[src/rtl/fetch_controller.sv]
// fetch_controller: program loader plus single-cycle instruction fetch unit.
// The block owns an external instruction memory: while loading, it writes
// words at consecutive addresses. While running, it reads at pc and registers
// each fetched instruction. Redirects are taken only in builds that define
// FETCH_BRANCH_EN. Without that macro, pc advances by 4 after each fetch.
module fetch_controller #(
  parameter int          DEPTH    = 10,
  parameter logic [31:0] RESET_PC = 32'h0
) (
  input  logic        clock,
  input  logic        reset,
  input  logic        start,
  input  logic        load_valid,
  input  logic [31:0] load_data,
  output logic        load_ready,
  output logic [31:0] mem_addr,
  output logic [31:0] mem_wdata,
  output logic        mem_we,
  input  logic [31:0] mem_rdata,
  input  logic        stall,
  input  logic        branch_taken,
  input  logic [31:0] branch_target,
  output logic [31:0] pc,
  output logic [31:0] instr,
  output logic        instr_valid,
  output logic        halted,
  output logic [15:0] fetch_count
);

  localparam int              PTR_W   = $clog2(DEPTH + 1);
  localparam logic [PTR_W-1:0] PTR_MAX = PTR_W'(DEPTH);
  localparam logic [29:0]      WORDS   = 30'(DEPTH);

  typedef enum logic [1:0] {IDLE, LOAD, RUN, HALT} state_t;

  state_t           state;
  state_t           state_nxt;
  logic [PTR_W-1:0] ptr;
  logic             in_range;
  logic             fetch_en;
  logic             run_entry;
  logic [31:0]      pc_nxt;

  // Fetch counter that sticks at its maximum instead of wrapping.
  function automatic logic [15:0] sat_inc(input logic [15:0] v);
    return (v == 16'hFFFF) ? v : v + 16'd1;
  endfunction

  assign in_range  = (pc[31:2] < WORDS);
  assign fetch_en  = (state == RUN) && in_range && !stall;
  assign run_entry = ((state == IDLE) || (state == HALT)) && (state_nxt == RUN);

`ifdef FETCH_BRANCH_EN
  // A redirect replaces the sequential pc; the target is word-aligned.
  logic unused_target_lsbs;
  assign unused_target_lsbs = ^branch_target[1:0];
  assign pc_nxt = branch_taken ? {branch_target[31:2], 2'b00} : pc + 32'd4;
`else
  // Branch inputs are ignored in this build.
  logic unused_branch;
  assign unused_branch = ^{branch_taken, branch_target};
  assign pc_nxt = pc + 32'd4;
`endif

  // State register; reset returns to IDLE immediately.
  always_ff @(posedge clock or negedge reset) begin
    if (!reset) state <= IDLE;
    else        state <= state_nxt;
  end

  // Next-state selection; a loader offer wins over start.
  always_comb begin
    state_nxt = state;
    case (state)
      IDLE:    if (load_valid) state_nxt = LOAD;
               else if (start) state_nxt = RUN;
      LOAD:    if (!load_valid) state_nxt = IDLE;
      RUN:     if (!in_range) state_nxt = HALT;
      HALT:    if (load_valid) state_nxt = LOAD;
               else if (start) state_nxt = RUN;
      default: state_nxt = IDLE;
    endcase
  end

  // Memory port steering: the loader owns the port only in LOAD.
  always_comb begin
    load_ready = (state == LOAD) && (ptr < PTR_MAX);
    mem_we     = load_ready && load_valid;
    mem_addr   = (state == LOAD) ? 32'({ptr, 2'b00}) : pc;
    mem_wdata  = (state == LOAD) ? load_data : 32'h0;
    halted     = (state == HALT);
  end

  // Load pointer: advances per accepted word, cleared when LOAD exits.
  always_ff @(posedge clock or negedge reset) begin
    if (!reset) begin
      ptr <= '0;
    end else if (state == LOAD) begin
      if (!load_valid)     ptr <= '0;
      else if (load_ready) ptr <= ptr + PTR_W'(1);
    end
  end

  // Fetch stage: registers the instruction read at pc, then advances pc.
  always_ff @(posedge clock or negedge reset) begin
    if (!reset) begin
      pc          <= RESET_PC;
      instr       <= 32'h0;
      instr_valid <= 1'b0;
      fetch_count <= 16'h0;
    end else if (run_entry) begin
      pc          <= RESET_PC;
      fetch_count <= 16'h0;
      instr_valid <= 1'b0;
    end else if (state == RUN) begin
      if (!in_range) begin
        instr_valid <= 1'b0;
      end else if (fetch_en) begin
        instr       <= mem_rdata;
        instr_valid <= 1'b1;
        pc          <= pc_nxt;
        fetch_count <= sat_inc(fetch_count);
      end
    end else if (state == HALT) begin
      instr_valid <= 1'b0;
    end
  end

endmodule

[config.mk]
export PLATFORM = ihp-sg13g2
export DESIGN_NAME = fetch_controller
export DESIGN_NICKNAME = d
export VERILOG_FILES = /design/src/rtl/fetch_controller.sv
export SDC_FILE = /design/constraint.sdc
export NUM_CORES = 1
export LEC_CHECK = 0
export ABC_AREA = 1
export ABC_CLOCK_PERIOD_IN_PS = 2000
export BUFFER_PORTS_ARGS = -buffer_cell sg13g2_buf_2
export CAP_MARGIN = 25
export CORE_ASPECT_RATIO = 1.4
export CORE_MARGIN = 17
export CORE_UTILIZATION = 46
export DETAILED_ROUTE_END_ITERATION = 8
export PLACE_DENSITY = 0.83
export SETUP_SLACK_MARGIN = 0.02
export SYNTH_ARGS = -nofsm -noshare
export SYNTH_HDL_FRONTEND = slang
export SYNTH_SLANG_ARGS = --single-unit
[constraint.sdc]
create_clock -name clock -period 2 [get_ports clock]
set_clock_uncertainty 0.1 [all_clocks]
set_input_delay 0.4 -clock clock [delete_from_list [all_inputs] [get_ports clock]]
set_output_delay 0.4 -clock clock [all_outputs]
set_load 0.02 [all_outputs]
Word level (Yosys, flattened, before mapping)
Cells that the tools add are included.
- register bits: 87
- input bits: 102
- output and inout bits: 148
- logic and storage cells: 61
- $add $sub $neg: 3
- order comparisons: 2
- equality and inequality tests: 8
- mux-type cells: 23
- bitwise gates (word level): 1
- reductions and logical operators: 18
- operators by type and width (kind ; count):
    32-bit 2-to-1 mux ; 6
    16-bit 2-to-1 mux ; 5
    32-bit by 3-bit adder with 32-bit output (second input constant) ; 1
    30-bit by 4-bit less-than comparator with 1-bit output (second input constant) ; 1
    16-bit by 1-bit adder with 16-bit output (second input constant) ; 1
    16-bit equality test (second input constant) ; 1
    2-bit 2-to-1 mux ; 4
    4-bit 2-to-1 mux ; 2
    4-bit AND reduction ; 2
    2-bit equality test (second input constant) ; 3
    2-bit one-hot mux with 3 select lines ; 1
    2-bit nonzero test ; 3
    1-bit logical AND ; 5
    1-bit 2-to-1 mux ; 5
    4-bit by 1-bit adder with 4-bit output (second input constant) ; 1
    4-bit less-than comparator (second input constant) ; 1
    4-bit != test (second input constant) ; 1
    2-bit AND reduction ; 2
    3-bit AND reduction ; 1
    3-bit nonzero test ; 1
    2-bit by 1-bit equality test with 1-bit output (second input constant) ; 1
    2-bit logical NOT ; 1
    2-bit by 1-bit != test with 1-bit output (second input constant) ; 1
    2-bit != test (second input constant) ; 1
    4 further kinds ; 4

Logic depth before layout (Yosys ltp)
Gate-level depths: netlist (run 1).
- word-level depth: 7
- mapped depth: 14
- mapped depth without buffers: 12

Least setup slack after synthesis (run 1)
No wires, ideal clock.
- path type: reg2reg
- from: register fetch_count[0]
- to: register fetch_count[11]
- arrival time: 1323 ps
- required time: 1782 ps
- path slack: 458 ps
- stages on the path, launching flop included: 12
- path buffers: 1
- clock period less this slack: 1542 ps
- cells stage by stage: dfrbpq_1 -> nand2_2 -> nor3_2 -> nand4_1 -> nor2_2 -> nand3_1 -> nor3_2 -> nor2b_2 -> buf_8 -> nand2b_2 -> nand2_2 -> nor2_2
- word-level cells in the longest chain between the ends: 6
- elaborated cells between the ends (all ways): 9
- those cells by class: 1 x add/sub; 2 x eq/ne; 5 x mux; 1 x reduce/logical
- RTL lines (element ; RTL line ; text):
    start, declared ; 27 ; output logic [15:0] fetch_count
    start signal, assigned ; 122 ; fetch_count <= sat_inc(fetch_count);
    16-bit by 1-bit adder with 16-bit output ; 46 ; return (v == 16'hFFFF) ? v : v + 16'd1;
    16-bit 2-to-1 mux ; 46 ;
    16-bit 2-to-1 mux ; 118 ; end else if (fetch_en) begin
    16-bit 2-to-1 mux ; 116 ; if (!in_range) begin
    16-bit 2-to-1 mux ; 115 ; end else if (state == RUN) begin
    16-bit 2-to-1 mux ; 111 ; end else if (run_entry) begin
Several ways; a longest one is shown, not always the timed one. The select of a mux whose other input is x is not followed.
A chain may end at the register's enable or synchronous reset.

Final worst setup path (run 1)
- from: register state[1]
- to: output mem_we
- word-level cells in the longest chain between the ends: 3
- RTL lines (element ; RTL line ; text):
    start, declared ; 36 ; state_t state;
    start signal, assigned ; 68 ; else state <= state_nxt;
    2-bit by 1-bit equality test with 1-bit output ; 87 ; load_ready = (state == LOAD) && (ptr < PTR_MAX);
    1-bit logical AND ; 87 ;
    1-bit logical AND ; 88 ; mem_we = load_ready && load_valid;
    end, declared ; 18 ; output logic mem_we,
Every way passes these cells.

==> flow_summary.toml, run 1 <==
[status]
status = "finished with violations"
violations = "max-fanout violations"

[worst_setup_path]
worst-r2r-cell-count = 9
cp.arrival_ns = 1.33
startpoint = "state[1]$_DFF_PN0_"
crit_slowest_cell = "dfrbpq_1"
crit_cells = 8
slowest_delay_ns = 0.19
r2r_start = "pc[10]$_DFFE_PN0P_"
rrSetupSlack_ns = 0.28
crit_required_ns = 1.50
end_kind = "primary output"
crit_buf_inv = 5
path_max_fanout = 8
worstSetupPathType = "reg2out"
worstReg2RegEnd = "instr[2]$_DFFE_PN0P_"
crit_path_cell_trace = "inv_2 -> nand2_1 -> buf_2 -> buf_1 -> nor2_1 -> inv_1 -> a21oi_1 -> buf_2"
path_delay_family = "buffers and inverters"
cp_common_cell = "buf_2"
endpoint = "mem_we"
start_kind = "register"

[run]
max-cap-violations = 0

[global_routing]
gr-usage-all-layers = 0.0950
grt.busiest_layer = "Metal2"
use_metal3 = 0.139
antenna_found_initial = 0
metal2_usage = 0.248
use_metal4 = 0.00600
grt_first_pass_wirelength_um = 26300
grt_remaining_overflow = 0
grt_max_degree = 17
grt_pass1_vias = 3595

[finish]
drive_above_1_share = 0.378
utilization = 0.665
antennaDiodeCount = 0
fill_cells = 744
fin_nets = 765
area_delta_synth_final_pct = 40.6

[floorplan]
io_pins = 250
die_h_um = 181
tapcell.inserted = 0
die_x_um = 139
start_util = 0.473
coreArea_mm2 = 0.0150
fp-row-count = 38
die_area_mm2 = 0.0252

[power_and_ir_drop]
p_per_area_mw_per_mm2 = 673
p_leak_nw = 390
peakVddDrop_mv = 9.67
total_power_w = 0.00673

[placement]
portBuffers = 212
dpl.hpwl_um = 14800
gp_congestion = 0.595

[timing]
hold_violations = 0
rsz0062_at_grt = "no"
clock.fmax_ghz = 0.547
finalCriticalPeriod_ns = 1.83
drv_slew = 0
drv_fanout = 1
finalSetupViolations = 0
tightest_slew_ns = 0.257
min_period_over_period = 0.914
setup_tns_ns = 0
slew_headroom = 0.898

[synth]
yosys.area.top_type = "dfrbpq_1"
yosysUniqueCellTypes = 27
ys_ff_latch = 85
yosysWarnings = 1
synth_top_cell_area_share = 0.585
synthTopCellsByArea = "dfrbpq_1 (59%), mux2_1 (8.2%), nor2_1 (7.4%), nor2b_1 (4.2%), inv_1 (4.0%)"
syn_inst = 409
synth-seq-area-share = 0.585
syn_area_mm2 = 0.00711
syn_avg_cell_area_um2 = 17.4

[clock_tree]
cts_resized = 0
hold_buffers = 0
cts_sinks = 85
htree_levels = 4
post-cts-setup-buffers = 0
cts_root_buf = "buf_8"
path_clk_slew_ns = 0.03
cts_tree = "done"
worstSkewPairLatency_ns = 0.29
tritoncts.num_buffers = 17
cts_buffer_depth = 2

[detailed_routing]
drc_errors = 0
wl_metal3_um = 7490
metal2_length_um = 9430
antenna_left = 0
drt_iter0_markers = 246
wire_per_inst_um = 26.2
num_vias = 3531
drt_wl_total_um = 17600
dr.pass1.iters = 4
wl_metal4_um = 689
via_per_inst = 5.25

[min_path]
hold_path.class = "reg2reg"
## cell usage in the layout (no fill, tap or decap), types with 3 or more instances in the layout
master    Yosys  final
nor2_1       73     73
mux2_1       32     32
dfrbpq_1     85     85
nand3_1       8      8
nand2_1      27     27
buf_2         0    218
and2_1        3      3
o21ai_1      18     18
nand4_1       6      6
inv_1        52     63
nor3_2        3      3
xnor2_1       5      5
nand2_2       6      6
nor4_1        4      4
tielo         1      4
buf_16        0     16
buf_1        16     32
nor2_2        4      4
nor3_1       10     10
nor2b_1      33     33
a21oi_1      13     13
## worst min path at each step
stage,startpoint,slack (ns),end,depth (start not counted)
2_1_floorplan,ptr[1]$_DFFE_PN0P_,0.16,ptr[1]$_DFFE_PN0P_,2
5_1_grt,mem_rdata[0],0.17,instr[0]$_DFFE_PN0P_,2
3_3_place_gp,ptr[1]$_DFFE_PN0P_,0.18,ptr[1]$_DFFE_PN0P_,2
3_5_place_dp,ptr[1]$_DFFE_PN0P_,0.18,ptr[1]$_DFFE_PN0P_,2
6_report,ptr[1]$_DFFE_PN0P_,0.19,ptr[1]$_DFFE_PN0P_,2
4_1_cts,mem_rdata[8],0.19,instr[8]$_DFFE_PN0P_,2
## Yosys cell counts (all sizes together)
master	instances
or2	1
nor2b	35
o21ai	18
mux2	32
nand4	6
nand2	33
nand2b	2
nor3	13
a21o	1
tielo	1
and2	3
inv	54
dfrbpq	85
nand3	8
buf	18
nor2	77
a21oi	13
nor4	4
xnor2	5
## stage by stage
| step | instance area, um2 | setup WS, ns | cells | hold WS, ns |
|---|---|---|---|---|
| finish | 10000 | 0.172 | 672 | 0.189 |
| global route | 10000 | 0.0463 | 672 | 0.174 |
| CTS | 10000 | 0.135 | 672 | 0.187 |
| detailed placement | 9190 | 0.268 | 644 | 0.181 |
| global placement | 9190 | 0.318 | 644 | 0.177 |
| floorplan | 7130 | 0.458 | 412 | 0.164 |
## area by class of cell
cell class / count / area (um2) / area share
clock buffer: 17 / 749 / 0.0749
clock inverter: 11 / 59.9 / 0.00599
inverter: 54 / 298 / 0.0298
multi-input combinational: 251 / 2490 / 0.249
sequential: 85 / 4160 / 0.416
tie: 4 / 29.0 / 0.00290
timing repair buffer: 250 / 2210 / 0.221
## kinds of logic after synthesis
logic type	Yosys count	synth area share
XOR/XNOR	5	0.0102
buffers and inverters	72	0.0635
other	1	0.00102
AND/OR/NAND/NOR	182	0.217
flip-flops	85	0.585
multiplexers	32	0.0816
AO/OA/AOI/OAI	32	0.0413
## power breakdown
| part | internal (W) | switching [W] | total [W] |
|---|---|---|---|
| logic | 0.000783 | 0.00112 | 0.00190 |
| registers | 0.00291 | 0.000170 | 0.00308 |
| clock network | 0.00121 | 0.000528 | 0.00174 |
| total | 0.00491 | 0.00182 | 0.00673 |
## sequential cells by signal, summed over array words and instances, names as in the netlist
| register | flops |
|---|---|
| instr | 32 |
| state | 2 |
| instr_valid | 1 |
| pc | 30 |
| ptr | 4 |
| fetch_count | 16 |
## per-layer routing
| layer | share of wire | vias up |
|---|---|---|
| Metal2 | 0.54 | 1564 |
| Metal1 | - | 1870 |
| Metal4 | 0.039 | 0 |
| Metal5 | 0 | - |
| Metal3 | 0.43 | 97 |
## worst reg2reg max path, stage by stage (launching register included)
cell and delay, ns:
dfrbpq_1 0.19, inv_1 0.07, nand4_1 0.14, nor3_1 0.16
nand2_1 0.09, nor2_2 0.11, nand2_1 0.13, buf_1 0.20
buf_1 0.23, mux2_1 0.18
(Power assumes the default switching activity.)
==> inputs of run 2 (changes only) <==
--- a/config.mk
+++ b/config.mk
@@ -6,14 +6,14 @@
 export NUM_CORES = 1
 export LEC_CHECK = 0
 export ABC_AREA = 1
-export ABC_CLOCK_PERIOD_IN_PS = 2000
+export ABC_CLOCK_PERIOD_IN_PS = 2290
 export BUFFER_PORTS_ARGS = -buffer_cell sg13g2_buf_2
 export CAP_MARGIN = 25
 export CORE_ASPECT_RATIO = 1.4
 export CORE_MARGIN = 17
-export CORE_UTILIZATION = 46
+export CORE_UTILIZATION = 49
 export DETAILED_ROUTE_END_ITERATION = 8
-export PLACE_DENSITY = 0.83
+export PLACE_DENSITY = 0.87
 export SETUP_SLACK_MARGIN = 0.02
 export SYNTH_ARGS = -nofsm -noshare
 export SYNTH_HDL_FRONTEND = slang
==> constraint.sdc (replaced) <==
create_clock -name clock -period 2.29 [get_ports clock]
set_clock_uncertainty 0.1 [all_clocks]
set_input_delay 0.458 -clock clock [delete_from_list [all_inputs] [get_ports clock]]
set_output_delay 0.458 -clock clock [all_outputs]
set_load 0.02 [all_outputs]
==> run 2 against run 1 <==
Against the previous run: the run still ends with max-fanout violations unresolved; power fell by 13%; final area fell by 0.44%; critical path depth fell by 1; cell count fell by 0.74%; worst setup slack improved by 0.053 ns; clock power fell by 13%; combinational power fell by 14%; first-iteration DRC count fell by 24%; register-to-register slack improved by 0.12 ns; sequential power fell by 12%; global-route usage rose by 0.13 points; largest power group unchanged; highest routed layer is now Metal5.
==> flow_summary.toml, run 2 (synthesis gave the netlist of run 1 again) <==
[run]
max-cap-violations = 0

[finish]
mostFrequentLayoutCell = "buf_2"
largest_reg_flops = 32
area_delta_synth_final_pct = 40.0
largest_register = "instr"
layout_common_cells = "buf_2 (214), dfrbpq_1 (85), nor2_1 (73), inv_1 (63), nor2b_1 (33)"
reg_top3 = "instr: 32 flops, pc: 30 flops, fetch_count: 16 flops"
drive_above_1_share = 0.375
fin_nets = 760
antennaDiodeCount = 0
fin_area_mm2 = 0.00996
utilization = 0.703

[floorplan]
die_h_um = 177
coreArea_mm2 = 0.0142
die_x_um = 136
start_util = 0.502
fp-row-count = 37
die_area_mm2 = 0.0240
tapcell.inserted = 0
io_pins = 250

[worst_setup_path]
path_delay_family = "buffers and inverters"
cp.arrival_ns = 1.51
crit_buf_inv = 5
crit_required_ns = 1.73
cp_common_cell = "buf_1"
path_max_fanout = 8
worstSetupPathType = "reg2out"
start_kind = "register"
slowest_delay_ns = 0.22
end_kind = "primary output"
crit_path_cell_trace = "inv_2 -> nand2_1 -> inv_1 -> buf_1 -> buf_1 -> nor2_1 -> buf_2"
crit_slowest_cell = "buf_1"
r2r_start = "fetch_count[1]$_DFFE_PN0P_"
startpoint = "state[1]$_DFF_PN0_"

[global_routing]
grt_first_pass_wirelength_um = 25500
antenna_found_initial = 0
grt_max_degree = 17
grt_remaining_overflow = 0
gr-usage-all-layers = 0.0962
grt_pass1_vias = 3532

[clock_tree]
post-cts-setup-buffers = 0
cts_root_buf = "buf_8"
htree_levels = 4
worstSkewPairLatency_ns = 0.30
path_clk_slew_ns = 0.03
tritoncts.num_buffers = 17
cts_tree = "done"
cts_resized = 0
cts_sinks = 85
cts_buffer_depth = 2
hold_buffers = 0

[timing]
tightest_slew_ns = 0.290
drv_fanout = 1
hold_violations = 0
min_period_over_period = 0.902
rsz0062_at_grt = "no"
drv_slew = 0
setup_slack_ns = 0.225
finalSetupViolations = 0
slew_headroom = 0.884
clock.fmax_ghz = 0.484
whs_ns = 0.195
finalCriticalPeriod_ns = 2.06
setup_tns_ns = 0

[placement]
dpl.hpwl_um = 14300
placed_area_mm2 = 0.00915
dp_slack_ns = 0.413
portBuffers = 212
gp_congestion = 0.560

[detailed_routing]
antenna_left = 0
via_per_inst = 5.20
num_vias = 3468
dr.pass1.iters = 4
drt_iter0_markers = 186
wl_metal3_um = 7080
wl_metal4_um = 559
wire_per_inst_um = 25.7
drt_wl_total_um = 17200
metal2_length_um = 9530
drc_errors = 0

[power_and_ir_drop]
peakVddDrop_mv = 7.12
p_leak_nw = 343
p_per_area_mw_per_mm2 = 589

[min_path]
hold_path.class = "reg2reg"
min_from = "ptr[1]$_DFFE_PN0P_"

[status]
violations = "max-fanout violations"
status = "finished with violations"
==> run 2: layout make-up <==
cell class	count	area, um2
clock buffers	17	749
flip-flops and latches	85	4160
multi-input cells	251	2490
clock inverters	11	59.9
fillers	656	4210
inverters	54	298
repair buffers	245	2170
tie cells	4	29.0
==> run 2: power breakdown <==
group          total [W]  switching, W  internal, W
registers        0.00270      0.000156      0.00255
logic            0.00164      0.000973     0.000669
clock network    0.00152      0.000463      0.00106
total            0.00586       0.00159      0.00427
==> run 2: final timing paths <==
path	end	slack, ns	cells past startpoint
setup reg to reg	fetch_count[12]$_DFFE_PN0P_	0.40	11
min in group asynchronous	pc[28]$_DFFE_PN0P_	0.30	1
setup / recovery	mem_addr[6]	0.23	7
hold / removal	ptr[1]$_DFFE_PN0P_	0.19	2
max in group asynchronous	instr[6]$_DFFE_PN0P_	1.18	4
hold reg to reg	ptr[1]$_DFFE_PN0P_	0.19	2
==> run 2: through the flow <==
stage / cells / power (W)
2_1_floorplan: 412 / 0.00367
3_3_place_gp: 639 / 0.00430
3_5_place_dp: 639 / 0.00436
4_1_cts: 667 / 0.00590
5_1_grt: 667 / 0.00611
6_report: 667 / 0.00586
==> run 2: worst reg2reg max path: stages, from the launching register on <==
cell,delay [ns]
dfrbpq_1,0.24
nand2_2,0.10
nor3_2,0.16
nand4_1,0.30
nor2_2,0.12
nand3_1,0.18
nor3_2,0.13
nor2b_2,0.10
buf_1,0.14
nand2_1,0.07
nand2_1,0.07
a21oi_1,0.07
==> run 2: per-layer routing <==
layer   global-route usage  share of wire  up-vias
Metal1                   -              -     1870
Metal2               0.257           0.55     1514
Metal3               0.135           0.41       78
Metal4             0.00569          0.033        6
Metal5                   0        0.00035        -
==> inputs of run 3 (changes only) <==
==> constraint.sdc (replaced) <==
create_clock -name clock -period 2.29 [get_ports clock]
set_clock_uncertainty 0.1 [all_clocks]
set_input_delay 0 -clock clock [delete_from_list [all_inputs] [get_ports clock]]
set_output_delay 0 -clock clock [all_outputs]
set_load 0.02 [all_outputs]
==> run 3 against run 2 <==
Against the previous run: the flow still finishes with violations (max-fanout violations); worst setup slack gained 0.11 ns; global-route usage grew 0.82 points; clock power is essentially flat; routed wire length grew 7.6%; die area is the same; sequential share of layout area shrank 2.4 points; core utilization grew 4.4 points; power grew 1.1%; sequential cell count is the same; cell count grew 5.8%; combinational power grew 4%.
==> flow_summary.toml, run 3 (synthesis gave the netlist of run 1 again) <==
[worst_setup_path]
end_kind = "register"
slowest_delay_ns = 0.22
crit_path_cell_trace = "inv_2 -> nor2_1 -> inv_1 -> nor3_1 -> nand2_1 -> nor2_2 -> nand2_1 -> buf_1 -> buf_1 -> buf_1 -> mux2_1"
crit_required_ns = 2.36
start_kind = "register"
rrSetupSlack_ns = 0.34
crit_buf_inv = 5
r2r_start = "state[1]$_DFF_PN0_"
worstReg2RegEnd = "instr[6]$_DFFE_PN0P_"
worst-r2r-cell-count = 11
path_max_fanout = 8
cp.arrival_ns = 2.02
worstSetupPathType = "reg2reg"
crit_slowest_cell = "buf_1"
path_delay_family = "buffers and inverters"
cp_common_cell = "buf_1"

[finish]
fin_nets = 799
fill_cells = 588
reg_top3 = "instr: 32 flops, pc: 30 flops, fetch_count: 16 flops"
antennaDiodeCount = 0
mostFrequentLayoutCell = "buf_2"
largest_reg_flops = 32
drive_above_1_share = 0.353
area.sequential_mm2 = 0.00416
multiInputGateArea_mm2 = 0.00249
largest_register = "instr"
stdcell_count = 706
layout_common_cells = "buf_2 (213), dfrbpq_1 (85), nor2_1 (73), inv_1 (63), dlygate4sd3_1 (37)"
area_delta_synth_final_pct = 48.6

[detailed_routing]
via_per_inst = 5.34
dr.pass1.iters = 4
drt_wl_total_um = 18500
drc_errors = 0
drt_iter0_markers = 176
highest_layer = "Metal4"
wl_metal3_um = 7250
antenna_left = 0
num_vias = 3768
metal2_length_um = 10400
wire_per_inst_um = 26.2
wl_metal4_um = 814

[timing]
drv_fanout = 1
rsz0062_at_grt = "no"
hold_violations = 0
whs_ns = 0.113
clock.fmax_ghz = 0.513
drv_slew = 0
tightest_slew_ns = 0.309
slew_headroom = 0.877
finalSetupViolations = 0
finalCriticalPeriod_ns = 1.95
setup_tns_ns = 0
min_period_over_period = 0.852

[global_routing]
grt_first_pass_wirelength_um = 27200
gr-usage-all-layers = 0.104
antenna_found_initial = 0
grt_max_degree = 17
grt_remaining_overflow = 0
grt_pass1_vias = 3727

[power_and_ir_drop]
peakVddDrop_mv = 10.8
p_leak_nw = 324
p_per_area_mw_per_mm2 = 561

[min_path]
hold-path-endpoint = "mem_wdata[30]"
whs_path_depth = 3
hold_path.class = "in2out"
min_from = "load_data[30]"

[status]
violations = "max-fanout violations"
status = "finished with violations"

[placement]
dpl.hpwl_um = 14300
gp_congestion = 0.569
placed_cells = 641
portBuffers = 212

[clock_tree]
post-cts-setup-buffers = 0
cts_tree = "done"
path_clk_slew_ns = 0.03
hold_buffers = 37
tritoncts.num_buffers = 17
cts_root_buf = "buf_8"
cts_buffer_depth = 2
worstSkewPairLatency_ns = 0.30
htree_levels = 4
cts_sinks = 85
cts_resized = 0

[floorplan]
die_area_mm2 = 0.0240
io_pins = 250
tapcell.inserted = 0
fp-row-count = 37
start_util = 0.502
die_h_um = 177
coreArea_mm2 = 0.0142
die_x_um = 136

[run]
max-cap-violations = 0
==> run 3: cell count changes in the layout (fill, tap and decap cells not counted), sizes merged <==
| cell | change |
|---|---|
| buf | +2 |
| dlygate4sd3 | +37 |
==> run 3: final cells by class <==
type,count,area share
clock buffer,17,0.0709
clock inverter,11,0.00566
inverter,54,0.0281
multi-input combinational,251,0.235
sequential,85,0.394
tie,4,0.00275
timing repair buffer,284,0.263
==> run 3: layer usage <==
layer,global-route usage,up-vias
Metal1,-,1944
Metal2,0.288,1692
Metal3,0.141,132
Metal4,0.00436,0
Metal5,0,-
==> run 3: tightest hold or removal path: cells and delay by family <==
family / cells / cell delay (ns)
buf+inv: 2 / 0.14
simple gates: 1 / 0.06
==> run 3: how the worst max path moves through the flow <==
stage                          startpoint  cells past startpoint                          end  slack (ns)
5_1_grt                pc[11]$_DFFE_PN0P_                     10         instr[1]$_DFFE_PN0P_        0.15
3_3_place_gp           state[1]$_DFF_PN0_                     11        instr[31]$_DFFE_PN0P_        0.50
6_report               state[1]$_DFF_PN0_                     11         instr[6]$_DFFE_PN0P_        0.34
2_1_floorplan  fetch_count[0]$_DFFE_PN0P_                     11  fetch_count[11]$_DFFE_PN0P_        0.75
4_1_cts                state[1]$_DFF_PN0_                     11        instr[22]$_DFFE_PN0P_        0.37
3_5_place_dp   fetch_count[0]$_DFFE_PN0P_                     11  fetch_count[13]$_DFFE_PN0P_        0.41
==> run 3: stage by stage <==
stage | power (W) | util | cell area, um2 | setup slack [ns]
final | 0.00593 | 0.746 | 10600 | 0.339
after global routing | 0.00616 | 0.746 | 10600 | 0.152
after CTS | 0.00594 | 0.746 | 10600 | 0.372
after detailed placement | 0.00436 | 0.647 | 9160 | 0.409
after global placement | 0.00430 | 0.647 | 9160 | 0.501
after floorplan | 0.00367 | - | 7130 | 0.748
==> run 3: power by group <==
group | total (W) | internal [W] | switching, W
clock | 0.00151 | 0.00106 | 0.000456
combinational | 0.00171 | 0.000713 | 0.000996
sequential | 0.00271 | 0.00255 | 0.000160
